File: config.mk
export PLATFORM = ihp-sg13g2
export DESIGN_NAME = pkt_writer_flat
export DESIGN_NICKNAME = d
export VERILOG_FILES = /design/src/rtl/pkt_writer_if.sv /design/src/rtl/pkt_writer.sv /design/src/flat_wrapper.sv
export SDC_FILE = /design/constraint.sdc
export NUM_CORES = 1
export LEC_CHECK = 0
export BUFFER_PORTS_ARGS = -buffer_cell sg13g2_buf_2
export CAP_MARGIN = 20
export CORE_MARGIN = 30
export CORE_UTILIZATION = 30
export DETAILED_ROUTE_END_ITERATION = 10
export PLACE_DENSITY = 0.57
export SETUP_SLACK_MARGIN = 0.02
export SLEW_MARGIN = 5
export SYNTH_ARGS = -nofsm -noshare
export SYNTH_HDL_FRONTEND = slang
export SYNTH_SLANG_ARGS = --single-unit
File: constraint.sdc
create_clock -name clk -period 3.2 [get_ports clk]
set_input_delay 0.64 -clock clk [delete_from_list [all_inputs] [get_ports clk]]
set_output_delay 0.64 -clock clk [all_outputs]
set_load 0.01 [all_outputs]
File: src/rtl/pkt_writer_if.sv
// Byte-stream ingress, mem write bus and proc start handshake used by pkt_writer.
// master = pkt_writer side, slave = port/mem/proc side.
interface pkt_writer_if;
    logic        in_valid_i;
    logic [7:0]  in_data_i;
    logic        in_last_i;
    logic        in_ready_o;
    logic        mem_ce_o;
    logic        mem_we_o;
    logic [31:0] mem_addr_o;
    logic [3:0]  mem_width_o;
    logic [31:0] mem_data_o;
    logic        proc_ready_i;
    logic        proc_start_o;
    logic [31:0] pkt_addr_o;

    modport master (
        input  in_valid_i, in_data_i, in_last_i, proc_ready_i,
        output in_ready_o, mem_ce_o, mem_we_o, mem_addr_o, mem_width_o, mem_data_o,
        output proc_start_o, pkt_addr_o
    );

    modport slave (
        output in_valid_i, in_data_i, in_last_i, proc_ready_i,
        input  in_ready_o, mem_ce_o, mem_we_o, mem_addr_o, mem_width_o, mem_data_o,
        input  proc_start_o, pkt_addr_o
    );
endinterface

File: src/rtl/pkt_writer.sv
// Packs an ingress byte stream into 32-bit words, writes a length header, then starts proc.
// Define PKT_WRITER_TRUNC_FLAG_EN to report truncation in header bit 31.
module pkt_writer #(
    parameter logic [31:0] BASE_ADDR = 32'd0,
    parameter int          MAX_LEN   = 1514
) (
    input  logic         clk,
    input  logic         rst,
    pkt_writer_if.master io_bus
);
    localparam int          LEN_W   = $clog2(MAX_LEN + 1);
    localparam logic [31:0] LEN_MAX = MAX_LEN;

    typedef enum logic [2:0] {RECV, TAIL, HDR, START, BUSY} state_t;

    state_t           r_state;
    logic [31:0]      r_pack;
    logic [LEN_W-1:0] r_len;
    logic             r_trunc;
    logic [1:0]       r_tail_left;
    logic             r_busy_first;
    logic             r_ce;
    logic [31:0]      r_addr;
    logic [3:0]       r_width;
    logic [31:0]      r_data;
    logic             r_start;

    logic        w_ready;
    logic        w_accept;
    logic        w_store;
    logic        w_word_done;
    logic [31:0] w_len_cur;
    logic [31:0] w_len_next;
    logic [31:0] w_pack_next;
    logic [1:0]  w_rem;
    logic [31:0] w_hdr;

    function automatic logic [7:0] pick_byte(input logic [31:0] word, input logic [1:0] pos);
        case (pos)
            2'd0:    pick_byte = word[7:0];
            2'd1:    pick_byte = word[15:8];
            2'd2:    pick_byte = word[23:16];
            default: pick_byte = word[31:24];
        endcase
    endfunction

    assign w_ready     = (r_state == RECV) && !rst;
    assign w_accept    = io_bus.in_valid_i && w_ready;
    assign w_len_cur   = 32'(r_len);
    assign w_store     = w_len_cur < LEN_MAX;
    assign w_len_next  = w_store ? w_len_cur + 32'd1 : w_len_cur;
    assign w_pack_next = w_store ? {r_pack[23:0], io_bus.in_data_i} : r_pack;
    assign w_word_done = w_store && (w_len_cur[1:0] == 2'd3);
    assign w_rem       = w_len_next[1:0];

`ifdef PKT_WRITER_TRUNC_FLAG_EN
    assign w_hdr = {r_trunc, w_len_cur[30:0]};
`else
    assign w_hdr = w_len_cur;
`endif

    // Each write is launched on the edge that decides it, so the first tail byte
    // leaves with the last accepted byte and TAIL only covers the remaining ones.
    always_ff @(posedge clk or posedge rst) begin
        if (rst) begin
            r_state      <= RECV;
            r_pack       <= '0;
            r_len        <= '0;
            r_trunc      <= 1'b0;
            r_tail_left  <= '0;
            r_busy_first <= 1'b0;
            r_ce         <= 1'b0;
            r_addr       <= '0;
            r_width      <= '0;
            r_data       <= '0;
            r_start      <= 1'b0;
        end else begin
            // NOTE: non-blocking defaults make ce/start single-cycle pulses; later assignments win.
            r_ce    <= 1'b0;
            r_start <= 1'b0;
            case (r_state)
                RECV: if (w_accept) begin
                    r_pack <= w_pack_next;
                    r_len  <= w_len_next[LEN_W-1:0];
                    if (!w_store) r_trunc <= 1'b1;
                    if (w_word_done) begin
                        r_ce    <= 1'b1;
                        r_width <= 4'd4;
                        r_addr  <= BASE_ADDR + 32'd1 + w_len_cur;
                        r_data  <= w_pack_next;
                    end
                    if (io_bus.in_last_i) begin
                        if (w_rem == 2'd0) begin
                            r_state <= HDR;
                        end else begin
                            r_ce        <= 1'b1;
                            r_width     <= 4'd1;
                            r_addr      <= BASE_ADDR + 32'd4 + w_len_next - {30'd0, w_rem};
                            r_data      <= {24'd0, pick_byte(w_pack_next, w_rem - 2'd1)};
                            r_tail_left <= w_rem - 2'd1;
                            r_state     <= (w_rem == 2'd1) ? HDR : TAIL;
                        end
                    end
                end
                TAIL: begin
                    r_ce        <= 1'b1;
                    r_width     <= 4'd1;
                    r_addr      <= r_addr + 32'd1;
                    r_data      <= {24'd0, pick_byte(r_pack, r_tail_left - 2'd1)};
                    r_tail_left <= r_tail_left - 2'd1;
                    if (r_tail_left == 2'd1) r_state <= HDR;
                end
                HDR: begin
                    r_ce    <= 1'b1;
                    r_width <= 4'd4;
                    r_addr  <= BASE_ADDR;
                    r_data  <= w_hdr;
                    r_state <= START;
                end
                START: if (io_bus.proc_ready_i) begin
                    r_start      <= 1'b1;
                    r_busy_first <= 1'b1;
                    r_state      <= BUSY;
                end
                BUSY: begin
                    // proc still shows ready in the cycle it samples the start pulse
                    if (r_busy_first) begin
                        r_busy_first <= 1'b0;
                    end else if (io_bus.proc_ready_i) begin
                        r_len   <= '0;
                        r_trunc <= 1'b0;
                        r_state <= RECV;
                    end
                end
                default: r_state <= RECV;
            endcase
        end
    end

    assign io_bus.in_ready_o   = w_ready;
    assign io_bus.mem_ce_o     = r_ce;
    assign io_bus.mem_we_o     = r_ce;
    assign io_bus.mem_addr_o   = r_addr;
    assign io_bus.mem_width_o  = r_width;
    assign io_bus.mem_data_o   = r_data;
    assign io_bus.proc_start_o = r_start;
    assign io_bus.pkt_addr_o   = BASE_ADDR + 32'd4;
endmodule

File: src/flat_wrapper.sv
// flat-port wrapper written by rule: the top's interface ports become plain ports
module pkt_writer_flat 
#(
    parameter logic [31:0] BASE_ADDR = 32'd0,
    parameter int          MAX_LEN   = 1514
)
  (clk, rst, io_bus_in_valid_i, io_bus_in_data_i, io_bus_in_last_i, io_bus_proc_ready_i, io_bus_in_ready_o, io_bus_mem_ce_o, io_bus_mem_we_o, io_bus_mem_addr_o, io_bus_mem_width_o, io_bus_mem_data_o, io_bus_proc_start_o, io_bus_pkt_addr_o);
  pkt_writer_if io_bus_i ();
  input  logic clk;
  input  logic rst;
  input wire logic [$bits(io_bus_i.in_valid_i)-1:0] io_bus_in_valid_i;
  input wire logic [$bits(io_bus_i.in_data_i)-1:0] io_bus_in_data_i;
  input wire logic [$bits(io_bus_i.in_last_i)-1:0] io_bus_in_last_i;
  input wire logic [$bits(io_bus_i.proc_ready_i)-1:0] io_bus_proc_ready_i;
  output wire logic [$bits(io_bus_i.in_ready_o)-1:0] io_bus_in_ready_o;
  output wire logic [$bits(io_bus_i.mem_ce_o)-1:0] io_bus_mem_ce_o;
  output wire logic [$bits(io_bus_i.mem_we_o)-1:0] io_bus_mem_we_o;
  output wire logic [$bits(io_bus_i.mem_addr_o)-1:0] io_bus_mem_addr_o;
  output wire logic [$bits(io_bus_i.mem_width_o)-1:0] io_bus_mem_width_o;
  output wire logic [$bits(io_bus_i.mem_data_o)-1:0] io_bus_mem_data_o;
  output wire logic [$bits(io_bus_i.proc_start_o)-1:0] io_bus_proc_start_o;
  output wire logic [$bits(io_bus_i.pkt_addr_o)-1:0] io_bus_pkt_addr_o;
  assign io_bus_i.in_valid_i = io_bus_in_valid_i;
  assign io_bus_i.in_data_i = io_bus_in_data_i;
  assign io_bus_i.in_last_i = io_bus_in_last_i;
  assign io_bus_i.proc_ready_i = io_bus_proc_ready_i;
  assign io_bus_in_ready_o = io_bus_i.in_ready_o;
  assign io_bus_mem_ce_o = io_bus_i.mem_ce_o;
  assign io_bus_mem_we_o = io_bus_i.mem_we_o;
  assign io_bus_mem_addr_o = io_bus_i.mem_addr_o;
  assign io_bus_mem_width_o = io_bus_i.mem_width_o;
  assign io_bus_mem_data_o = io_bus_i.mem_data_o;
  assign io_bus_proc_start_o = io_bus_i.proc_start_o;
  assign io_bus_pkt_addr_o = io_bus_i.pkt_addr_o;
  pkt_writer #(.BASE_ADDR(BASE_ADDR), .MAX_LEN(MAX_LEN)) u_core (.clk(clk), .rst(rst), .io_bus(io_bus_i));
endmodule
Yosys cells after proc, flatten, opt, wreduce, memory -nomap -nowiden --
Index checks and enable logic that the tools add are counted.
Cells by class: add/subtract/negate cells 6, magnitude comparators 1, equal/unequal tests 18, muxes and demuxes 45, reduce and logical (&&, ||, !) cells 19
Operator list (count):
- 2-to-1 mux 32 bit | 10
- one-hot mux 32 bit (3 select lines) | 2
- one-hot mux 8 bit (3 select lines) | 2
- 2-to-1 mux 11 bit | 3
- adder 3 x 32 -> 32 bit, first input constant | 1
- adder 32 x 1 -> 32 bit, second input constant | 1
- subtractor 32 x 2 -> 32 bit | 1
- one-hot mux 11 bit (2 select lines) | 1
- 2-to-1 mux 3 bit | 7
- 2-to-1 mux 4 bit | 4
- one-hot mux 3 bit (5 select lines) | 1
- adder 11 x 1 -> 12 bit, second input constant | 1
- one-hot mux 4 bit (3 select lines) | 1
- < comparator 11 bit, second input constant | 1
- != test 2 bit, second input constant | 5
- equality test 2 x 1 -> 1 bit, second input constant | 4
- 2-to-1 mux 2 bit | 4
- AND reduction 4 bit | 2
- 2-to-1 mux 1 bit | 7
- equality test 2 bit, second input constant | 3
- equality test 3 x 2 -> 1 bit, second input constant | 2
- zero test 2 bit | 3
- AND reduction 2 bit | 3
- AND reduction 6 bit | 1
- other kinds (12) | 19
Word-level totals: bits in registers 119, input bits 13, output and inout port bits 104

Depth between registers and ports, before layout --
Gate-level depths: netlist (run 1).
word-level depth 9, depth in mapped cells 11, mapped depth without buffers 7

Least setup slack after synthesis (run 1) --
OpenSTA, ideal clock, no wires.
kind in2reg, from input port rst, to register u_core.r_data[24] (netlist: u_core.io_bus.mem_data_o[24]), library setup time 0.116 ns, arrival time 1.634 ns, data required time 3.084 ns, setup slack 1.450 ns, stages 9, cell sequence nor4_1 and2_1 buf_2 nand2_1 buf_1 nor2_1 buf_2 a22oi_1 inv_1
On the way: cells in the longest elaborated chain, start to end 5
RTL lines:
- start, declared | RTL line flat_wrapper.sv:10 | input logic rst;
- zero test 1 bit | RTL line pkt_writer.sv:47 | assign w_ready = (r_state == RECV) && !rst;
- logical AND 1 bit | RTL line pkt_writer.sv:47
- logical AND 1 bit | RTL line pkt_writer.sv:48 | assign w_accept = io_bus.in_valid_i && w_ready;
- != test 2 x 1 -> 1 bit (no line)
- AND reduction 2 bit (no line)
- end signal, assigned | RTL line pkt_writer.sv:90 | r_data <= w_pack_next;
- end signal, assigned | RTL line pkt_writer.sv:99 | r_data <= {24'd0, pick_byte(w_pack_next, w_rem - 2'd1)};
- end signal, assigned | RTL line pkt_writer.sv:109 | r_data <= {24'd0, pick_byte(r_pack, r_tail_left - 2'd1)};
- end, declared | RTL line pkt_writer.sv:25 | logic [31:0] r_data;
No other way between the ends. A chain may end at the register's enable or synchronous reset.

Final worst setup path (run 1) --
from register u_core.r_len[1], to register u_core.r_data[16] (netlist: u_core.io_bus.mem_data_o[16])
On the way: cells in the longest elaborated chain, start to end 7
RTL lines:
- start, declared | RTL line pkt_writer.sv:18 | logic [LEN_W-1:0] r_len;
- start signal, assigned | RTL line pkt_writer.sv:84 | r_len <= w_len_next[LEN_W-1:0];
- adder 11 x 1 -> 12 bit, or another cell as far along | RTL line pkt_writer.sv:51 | assign w_len_next = w_store ? w_len_cur + 32'd1 : w_len_cur;
- 2-to-1 mux 32 bit, or another cell as far along | RTL line pkt_writer.sv:51
- zero test 2 bit or 2-to-1 mux 32 bit (tied branches) | RTL line pkt_writer.sv:93, pkt_writer.sv:86
- 2-to-1 mux 32 bit | RTL line pkt_writer.sv:93 | if (w_rem == 2'd0) begin
- 2-to-1 mux 32 bit (*) | RTL line pkt_writer.sv:92 | if (io_bus.in_last_i) begin
- 2-to-1 mux 32 bit (*) | RTL line pkt_writer.sv:82 | RECV: if (w_accept) begin
- one-hot mux 32 bit (3 select lines) (*) | RTL line pkt_writer.sv:81 | case (r_state)
Every way passes the cells marked *; elsewhere a longest branch is shown, timed or not. The select of a mux whose other input is x is not followed.

==> results of run 1 <==
==> power groups by stage <==
stage / clock network, mW / registers [mW] / logic [mW]
after floorplan: 0 / 2.76 / 1.41
after global placement: 0 / 2.90 / 1.89
after detailed placement: 0 / 2.89 / 1.89
after CTS: 2.10 / 2.88 / 1.90
after global routing: 2.19 / 2.93 / 2.11
final: 2.09 / 2.87 / 1.89
==> cell usage after synthesis (11+ instances only) <==
master,instances,area [µm²]
a21oi_1,52,471.7
dfrbpq_1,119,5830
buf_1,74,537.1
mux2_1,35,635.0
nand3_1,51,462.7
nor2b_1,11,99.79
and2_1,22,199.6
o21ai_1,94,852.8
nand2_1,60,435.5
buf_2,35,317.5
nand4_1,27,293.9
a22oi_1,30,325.5
a21o_1,23,292.1
nand2b_1,16,145.2
nor3_1,22,199.6
inv_1,44,239.5
a221oi_1,21,304.8
nor2_1,55,399.2
==> registers in the layout, indices dropped and copies added, names as in the netlist <==
| signal | cells |
|---|---|
| u_core.io_bus.mem_addr_o | 32 |
| u_core.io_bus.mem_data_o | 32 |
| u_core.r_pack | 32 |
| u_core.r_len | 11 |
| u_core.io_bus.mem_width_o | 4 |
| u_core.r_state | 3 |
| u_core.r_tail_left | 2 |
| u_core.io_bus.mem_ce_o | 1 |
| u_core.io_bus.proc_start_o | 1 |
| u_core.r_busy_first | 1 |
==> metal layers <==
metal	vias up	part of all wire
Metal3	171	0.48
Metal5	-	0.00053
Metal1	3317	-
Metal2	3076	0.48
Metal4	2	0.034
==> cell type report <==
cell class              instances  area, µm²  share of cell area
repair buffers                166       1359             0.08892
tie cells                      32      232.2             0.01520
clock inverters                 9      48.99            0.003206
flip-flops and latches        119       5830              0.3815
clock buffers                  49       1504             0.09842
inverters                      44      239.5             0.01567
multi-input cells             577       6069              0.3971
==> path summary, 6_finish.rpt <==
check	from	end	slack [ps]	depth (start not counted)
max	u_core.r_len[1]	u_core.io_bus.mem_data_o[16]	1010	10
max reg2reg	u_core.r_len[1]	u_core.io_bus.mem_data_o[16]	1010	10
min	u_core.io_bus.mem_width_o[1]	u_core.io_bus.mem_width_o[1]	270	1
max in group asynchronous	rst	u_core.io_bus.mem_data_o[13]	1840	5
min in group asynchronous	rst	u_core.r_state[1]	690	2
min reg2reg	u_core.io_bus.mem_width_o[1]	u_core.io_bus.mem_width_o[1]	270	1
==> logic make-up (layout without fill, tap and decap cells) <==
| logic type | Yosys count | count (layout) |
|---|---|---|
| buffers and inverters | 157 | 268 |
| xor gates and xnor gates | 15 | 15 |
| AOI/OAI and AO/OA | 223 | 223 |
| DFF | 119 | 119 |
| other | 2 | 32 |
| muxes | 43 | 43 |
| and+or+nand+nor | 296 | 296 |
==> critical path, delay by kind of cell (launching register included) <==
| kind | cells | cell delay, ps |
|---|---|---|
| flip-flops | 1 | 190 |
| AO/OA/AOI/OAI | 3 | 430 |
| AND/OR/NAND/NOR | 3 | 820 |
| buffers and inverters | 4 | 620 |
==> flow_metrics.tcl, run 1 <==
set metrics [dict create \
    status "finished with violations" \
    violations "max-fanout violations" \
    grt_usage 0.05863 \
    core.rowCount 55 \
    busiest_layer "Metal2" \
    grt_pass1_wl_um 48800 \
    metal4_usage 0.0003565 \
    clk_path_buf_depth 3 \
    route.metal3.wl_um 15510 \
    antenna_found_initial 0 \
    synth-seq-area-share 0.4456 \
    cts_hold_buffers 0 \
    crit_fanout 8 \
    hold_viol 0 \
    timing.setup.critical_path_class "flop to flop" \
    coreArea_mm2 0.04331 \
    via_per_inst 6.592 \
    min_path_type "flop to flop" \
    n_fill_cell 2795 \
    cpMostUsedCell "buf_1" \
    slowest_delay_ps 380 \
    routabilityCongestion 0.5288 \
    root_buffer "buf_8" \
    cap_violations 0 \
    die_width_um 268.8 \
    post-route-cell-area_mm2 0.01528 \
    syn_to_final_growth_pct 16.81 \
    num_vias 6566 \
    period_needed_ps 2190 \
    clockPowerShare 0.305 \
    cp_data_arrival_time_ps 2440 \
    synthXorXnorAreaFrac 0.01664 \
    hold_ws_ps 273.5 \
    cts_setup_buffers 0 \
    drive_above_1_share 0.1386 \
    cts_sinks 119 \
    p_int_mw 4.825 \
    cts_inserted_buffers 49 \
    setup_viol 0 \
    dp.cells 938 \
    fin_skew_ps 6.501 \
    overflow 0 \
    finalNonFillerCells 996 \
    synthCells 855 \
    seqPwrFrac 0.419 \
    dpl-instance-area_mm2 0.01373 \
    vdd_drop_max_mv 10.78 \
    syn-mean-instance-area_um2 15.30 \
    clkSlewWorstSetupHoldPaths_ps 30 \
    initial_utilization 0.3021 \
    avgRoutedWirePerCell_um 32.30 \
    grt_pass1_vias 6802 \
    critPathLaunchType "flop" \
    synth-main-ff-cell "dfrbpq_1" \
    p_comb_frac 0.276 \
    postRouteAntennaNets 0 \
    wl_metal2_um 15550 \
    synth_comb_area_leader "simple AND/OR/NAND/NOR gates" \
    synth_cell_types 34 \
    p_switching_mw 2.023 \
    die_area_mm2 0.07227 \
    worst_pin_slew_ps 473.4 \
    antenna_cells 0 \
    slew_headroom 0.8112 \
    synth_compound_area_frac 0.1751 \
    crit_chain "buf_1, o21ai_1, nand2b_1, buf_1, a21oi_2, nand2_1, nor2_1, buf_1, a22oi_1, inv_1" \
    final_cell_mix "dfrbpq_1, o21ai_1, buf_2" \
    end_kind "flop" \
    htreeDepth 5 \
    die_h_um 268.8 \
    synth_mux_area_frac 0.07184 \
    synthSimpleGateAreaFrac 0.2003 \
    cts_resized 0 \
    p_leak_nw 1836 \
    setup-tns-final_ps 0 \
    drv_slew 0 \
    cts_tree "done" \
    crit_slowest_cell "nor2_1" \
    power_density_mw_per_mm2 448.2 \
    swShare 0.2953 \
    clock_latency_ps 370 \
    drt-initial-drc-count 318 \
    drv_fanout 1 \
    layout_setup_ws_ps 1010 \
    route.detailed.drc 0 \
    gr-usage-metal3 0.1019 \
    period_share 0.6845 \
    io_pins 117 \
    utilization 0.3529 \
    pre_cts_ws_ps 850.5 \
    cp.required_ps 3450 \
    use_metal2 0.1355 \
    dp_hpwl_um 24760 \
    drtPass1Iterations 5 \
    metal4_length_um 1098 \
    layout_commonest_cell "dfrbpq_1" \
    grt_max_degree 17 \
    fmax_mhz 456.6 \
    ys_ff_latch 119 \
    power_mw 6.849 \
    syn-cell-area_mm2 0.01308 \
    drt-total-wl_um 32180 \
    nets 1002 \
    tap_cells 0 \
    rsz0062_at_grt "false" \
    ys.warnings.count 1 \
    io_buffer_count 84 \
]
(Power assumes the default switching activity.)
==> run 2: changes to the inputs <==
- clock period: 3.2 -> 2.2 ns (I/O delays scaled with it)
==> run 2 against run 1 <==
Compared with the run above: the run still ends with max-fanout violations unresolved; worst setup slack worse by 730 ps; flip-flop and latch count did not move; combinational power increased by 51%; sequential share of layout area is 0.39 points lower; clock-buffer cell count unchanged; register-to-register slack worse by 730 ps; critical path type unchanged.
==> flow_metrics.tcl, run 2 (same netlist as run 1, synthesis figures left out) <==
set metrics [dict create \
    cts_tree "done" \
    drv_fanout 1 \
    fin_skew_ps 8.729 \
    cap_violations 0 \
    worst_pin_slew_ps 540.0 \
    timing.setup.critical_path_class "flop to flop" \
    num_vias 6734 \
    p_switching_mw 2.995 \
    io_pins 117 \
    swShare 0.2975 \
    nets 1020 \
    drt-initial-drc-count 360 \
    layout_setup_ws_ps 279.8 \
    routabilityCongestion 0.5309 \
    power_density_mw_per_mm2 652.1 \
    core.rowCount 55 \
    tap_cells 0 \
    n_fill_cell 2808 \
    post-route-cell-area_mm2 0.01544 \
    hold_viol 0 \
    initial_utilization 0.3021 \
    r2r-start "u_core.r_len[5]" \
    clk_path_buf_depth 3 \
    pre_cts_ws_ps 271.1 \
    die_area_mm2 0.07227 \
    overflow 0 \
    cts_resized 0 \
    critPathLaunchType "flop" \
    hold_ws_ps 268.5 \
    final_cell_mix "dfrbpq_1, o21ai_1, buf_2" \
    antenna_cells 0 \
    antenna_found_initial 0 \
    dp_hpwl_um 25270 \
    htreeDepth 5 \
    cts_inserted_buffers 49 \
    clock_latency_ps 370 \
    route.detailed.drc 0 \
    fmax_mhz 520.8 \
    avgRoutedWirePerCell_um 32.25 \
    p_comb_frac 0.283 \
    finalNonFillerCells 1014 \
    via_per_inst 6.641 \
    vdd_drop_max_mv 11.51 \
    grt_pass1_wl_um 49380 \
    drv_slew 0 \
    power_mw 10.07 \
    r2r-end "u_core.io_bus.mem_data_o[5]" \
    cts_hold_buffers 0 \
    period_share 0.8728 \
    clkSlewWorstSetupHoldPaths_ps 20 \
    rsz0062_at_grt "false" \
    postRouteAntennaNets 0 \
    period_needed_ps 1920 \
    setup-tns-final_ps 0 \
    seqPwrFrac 0.415 \
    min_path_type "flop to flop" \
    setup_viol 0 \
    utilization 0.3565 \
    drt-total-wl_um 32700 \
    cts_sinks 119 \
    dp.cells 956 \
    layout_commonest_cell "dfrbpq_1" \
    cp.required_ps 2440 \
    status "finished with violations" \
    violations "max-fanout violations" \
    drive_above_1_share 0.1469 \
    cts_setup_buffers 0 \
    grt_usage 0.05917 \
    grt_max_degree 17 \
    p_leak_nw 1822 \
    root_buffer "buf_8" \
    drtPass1Iterations 4 \
    die_h_um 268.8 \
    dpl-instance-area_mm2 0.01389 \
    crit_end "u_core.io_bus.mem_data_o[5]" \
    rrSetupSlack_ps 280 \
    die_width_um 268.8 \
    multiInputGateArea_mm2 0.006069 \
    r2r_cells 9 \
    crit_start "u_core.r_len[5]" \
    io_buffer_count 84 \
    coreArea_mm2 0.04331 \
    p_int_mw 7.070 \
    slew_headroom 0.7846 \
    grt_pass1_vias 6865 \
    syn_to_final_growth_pct 18.00 \
    register_area_mm2 0.005830 \
    clockPowerShare 0.302 \
    end_kind "flop" \
    crit_fanout 8 \
    cp_data_arrival_time_ps 2160 \
]
-- run 2: worst max-delay path, cell delays in order, from the launching register on --
cell	delay, ps
dfrbpq_1	260
and2_1	140
and4_1	270
a21o_1	260
buf_1	190
buf_1	190
nand3_1	180
a21oi_1	120
nor3_1	60
o21ai_1	100
-- run 2: worst min-delay path by stage --
stage,startpoint,slack [ps],to,cells after the start
2_1_floorplan,u_core.io_bus.mem_width_o[1],280,u_core.io_bus.mem_width_o[1],1
3_3_place_gp,u_core.io_bus.mem_width_o[1],260,u_core.io_bus.mem_width_o[1],1
3_5_place_dp,u_core.io_bus.mem_width_o[1],260,u_core.io_bus.mem_width_o[1],1
4_1_cts,io_bus_in_data_i[7],270,u_core.r_pack[7],2
5_1_grt,io_bus_in_data_i[7],260,u_core.r_pack[7],2
6_report,u_core.io_bus.mem_width_o[3],270,u_core.io_bus.mem_width_o[3],1
-- run 2: per-layer routing --
layer / vias to the layer above / track usage / wire [µm]
Metal5: - / 0 / 30
Metal4: 4 / 0.0001782 / 760
Metal3: 152 / 0.1028 / 15760
Metal2: 3208 / 0.1369 / 16150
Metal1: 3370 / - / -
-- run 2: power groups by stage --
stage / Sequential (mW) / Clock (mW) / Combinational (mW)
after floorplan: 4.01 / 0 / 2.05
after global routing: 4.26 / 3.18 / 3.15
after detailed placement: 4.21 / 0 / 2.81
after global placement: 4.22 / 0 / 2.80
after CTS: 4.19 / 3.06 / 2.83
final: 4.18 / 3.04 / 2.85
-- run 2: layout make-up --
class / count / area share
Timing Repair Buffer: 184 / 0.09801
Tie cell: 32 / 0.01504
Multi-Input combinational cell: 577 / 0.3931
Clock inverter: 9 / 0.003173
Inverter: 44 / 0.01563
Clock buffer: 49 / 0.09743
Sequential cell: 119 / 0.3776
==> run 3: changes to the inputs <==
- CORE_ASPECT_RATIO: default -> 0.8
- GPL_TIMING_DRIVEN: default -> 0
- RECOVER_POWER: default -> 25
==> run 3 against run 2 <==
Compared with the run above: the run still ends with max-fanout violations unresolved; flip-flop and latch count unchanged; total power up 4.0%; final cell count up 8.6%; register-to-register slack worse by 170 ps; sequential power down 2%; worst setup slack worse by 170 ps; clock-buffer cell count unchanged; cell area up 4.7%.
==> flow_metrics.tcl, run 3 (same netlist as run 1, synthesis figures left out) <==
set metrics [dict create \
    status "finished with violations" \
    violations "max-fanout violations" \
    nets 1107 \
    cp_data_arrival_time_ps 2340 \
    antenna_cells 0 \
    pre_cts_ws_ps -58.55 \
    fmax_mhz 479.4 \
    cts_tree "done" \
    cts_sinks 119 \
    grt_max_degree 17 \
    rsz0062_at_grt "true" \
    clock_latency_ps 380 \
    initial_utilization 0.3034 \
    dp_hpwl_um 28970 \
    drv_slew 0 \
    io_buffer_count 83 \
    die_width_um 293.5 \
    postRouteAntennaNets 0 \
    layout_setup_ws_ps 114.1 \
    min_path_type "flop to flop" \
    cts_hold_buffers 0 \
    crit_fanout 8 \
    routabilityCongestion 0.4957 \
    setup-tns-final_ps 0 \
    drtPass1Iterations 5 \
    final_cell_mix "buf_1, buf_2, dfrbpq_1" \
    antenna_found_initial 0 \
    p_leak_nw 1778 \
    num_vias 7051 \
    die_h_um 246.8 \
    drive_above_1_share 0.1671 \
    cts_inserted_buffers 49 \
    setup_viol 0 \
    power_density_mw_per_mm2 647.6 \
    crit_chain "buf_2, buf_1, nor2b_1, and2_1, buf_2, buf_2, buf_2, buf_1, buf_1, buf_1, nand4_1, nand3_1" \
    tap_cells 0 \
    core.rowCount 49 \
    cp.required_ps 2460 \
    syn_to_final_growth_pct 23.57 \
    post-route-cell-area_mm2 0.01617 \
    period_share 0.9481 \
    utilization 0.3750 \
    io_pins 117 \
    drt-initial-drc-count 411 \
    timing.setup.critical_path_class "flop to flop" \
    hold_viol 0 \
    vdd_drop_max_mv 11.20 \
    fin_skew_ps 20.95 \
    critPathLaunchType "flop" \
    worst-path-buf-inv 8 \
    crit_slowest_cell "nor2b_1" \
    overflow 0 \
    clk_path_buf_depth 3 \
    route.detailed.drc 0 \
    cap_violations 0 \
    end_kind "flop" \
    clkSlewWorstSetupHoldPaths_ps 20 \
    htreeDepth 5 \
    die_area_mm2 0.07243 \
    via_per_inst 6.404 \
    n_fill_cell 2755 \
    critPathTopFamily "buffers and inverters" \
    avgRoutedWirePerCell_um 33.44 \
    grt_usage 0.06584 \
    grt_pass1_wl_um 54110 \
    coreArea_mm2 0.04312 \
    slowest_delay_ps 220 \
    layout_commonest_cell "buf_1" \
    grt_pass1_vias 7132 \
    worst_pin_slew_ps 495.6 \
    drt-total-wl_um 36820 \
    dpl-instance-area_mm2 0.01458 \
    drv_fanout 1 \
    root_buffer "buf_8" \
    slew_headroom 0.8023 \
    period_needed_ps 2086 \
]
run 3: path summary, 6_finish.rpt:
kind,start,endpoint,slack [ps],cells after the start
max reg2reg,u_core.r_state[0],u_core.io_bus.mem_addr_o[2],110,12
max,u_core.r_state[0],u_core.io_bus.mem_addr_o[2],110,12
min,u_core.io_bus.mem_width_o[3],u_core.io_bus.mem_width_o[3],270,1
min reg2reg,u_core.io_bus.mem_width_o[3],u_core.io_bus.mem_width_o[3],270,1
max in group asynchronous,rst,u_core.io_bus.mem_data_o[16],850,6
min in group asynchronous,rst,u_core.r_len[9],600,3
run 3: report_power, final:
part           switching, mW  internal [mW]
Combinational           2.01           1.33
Sequential             0.356           3.73
Clock                  0.880           2.16
run 3: worst register-to-register path: stages, from the launching register on:
cell	delay, ps
dfrbpq_1	210
buf_2	100
buf_1	160
nor2b_1	220
and2_1	130
buf_2	90
buf_2	150
buf_2	130
buf_1	170
buf_1	150
buf_1	210
nand4_1	180
nand3_1	70
run 3: timing repair:
item / CTS / global route
endpoints found under the hold margin: 0 / 0
pin swaps: 1 / 2
resized for setup: 3 / 7
setup endpoints to repair: 33 / 30
setup buffers: 1 / 2
run 3: metal layers:
layer   GRT usage  wire length (µm)  part of all wire
Metal2     0.1533             18740              0.51
Metal3     0.1129             16950              0.46
Metal4  0.0005260              1072             0.029
Metal5  0.0001903                59            0.0016
run 3: layout make-up:
class                      instances  area, µm²  area share
clock buffer                      49       1504     0.09303
multi-input combinational        577       6069      0.3754
sequential                       119       5830      0.3606
tie                               32      232.2     0.01436
buffer                           113      930.8     0.05757
inverter                          44      239.5     0.01481
clock inverter                     9      48.99    0.003030
timing repair buffer             158       1314     0.08125
run 3: stage by stage:
step	total power [mW]	std cells	hold slack, ps
4_1_cts	10.44	1099	248.1
3_5_place_dp	7.357	1040	270.6
2_1_floorplan	6.060	885	281.1
6_report	10.47	1101	272.4
3_3_place_gp	7.125	968	262.8
5_1_grt	10.96	1101	243.7
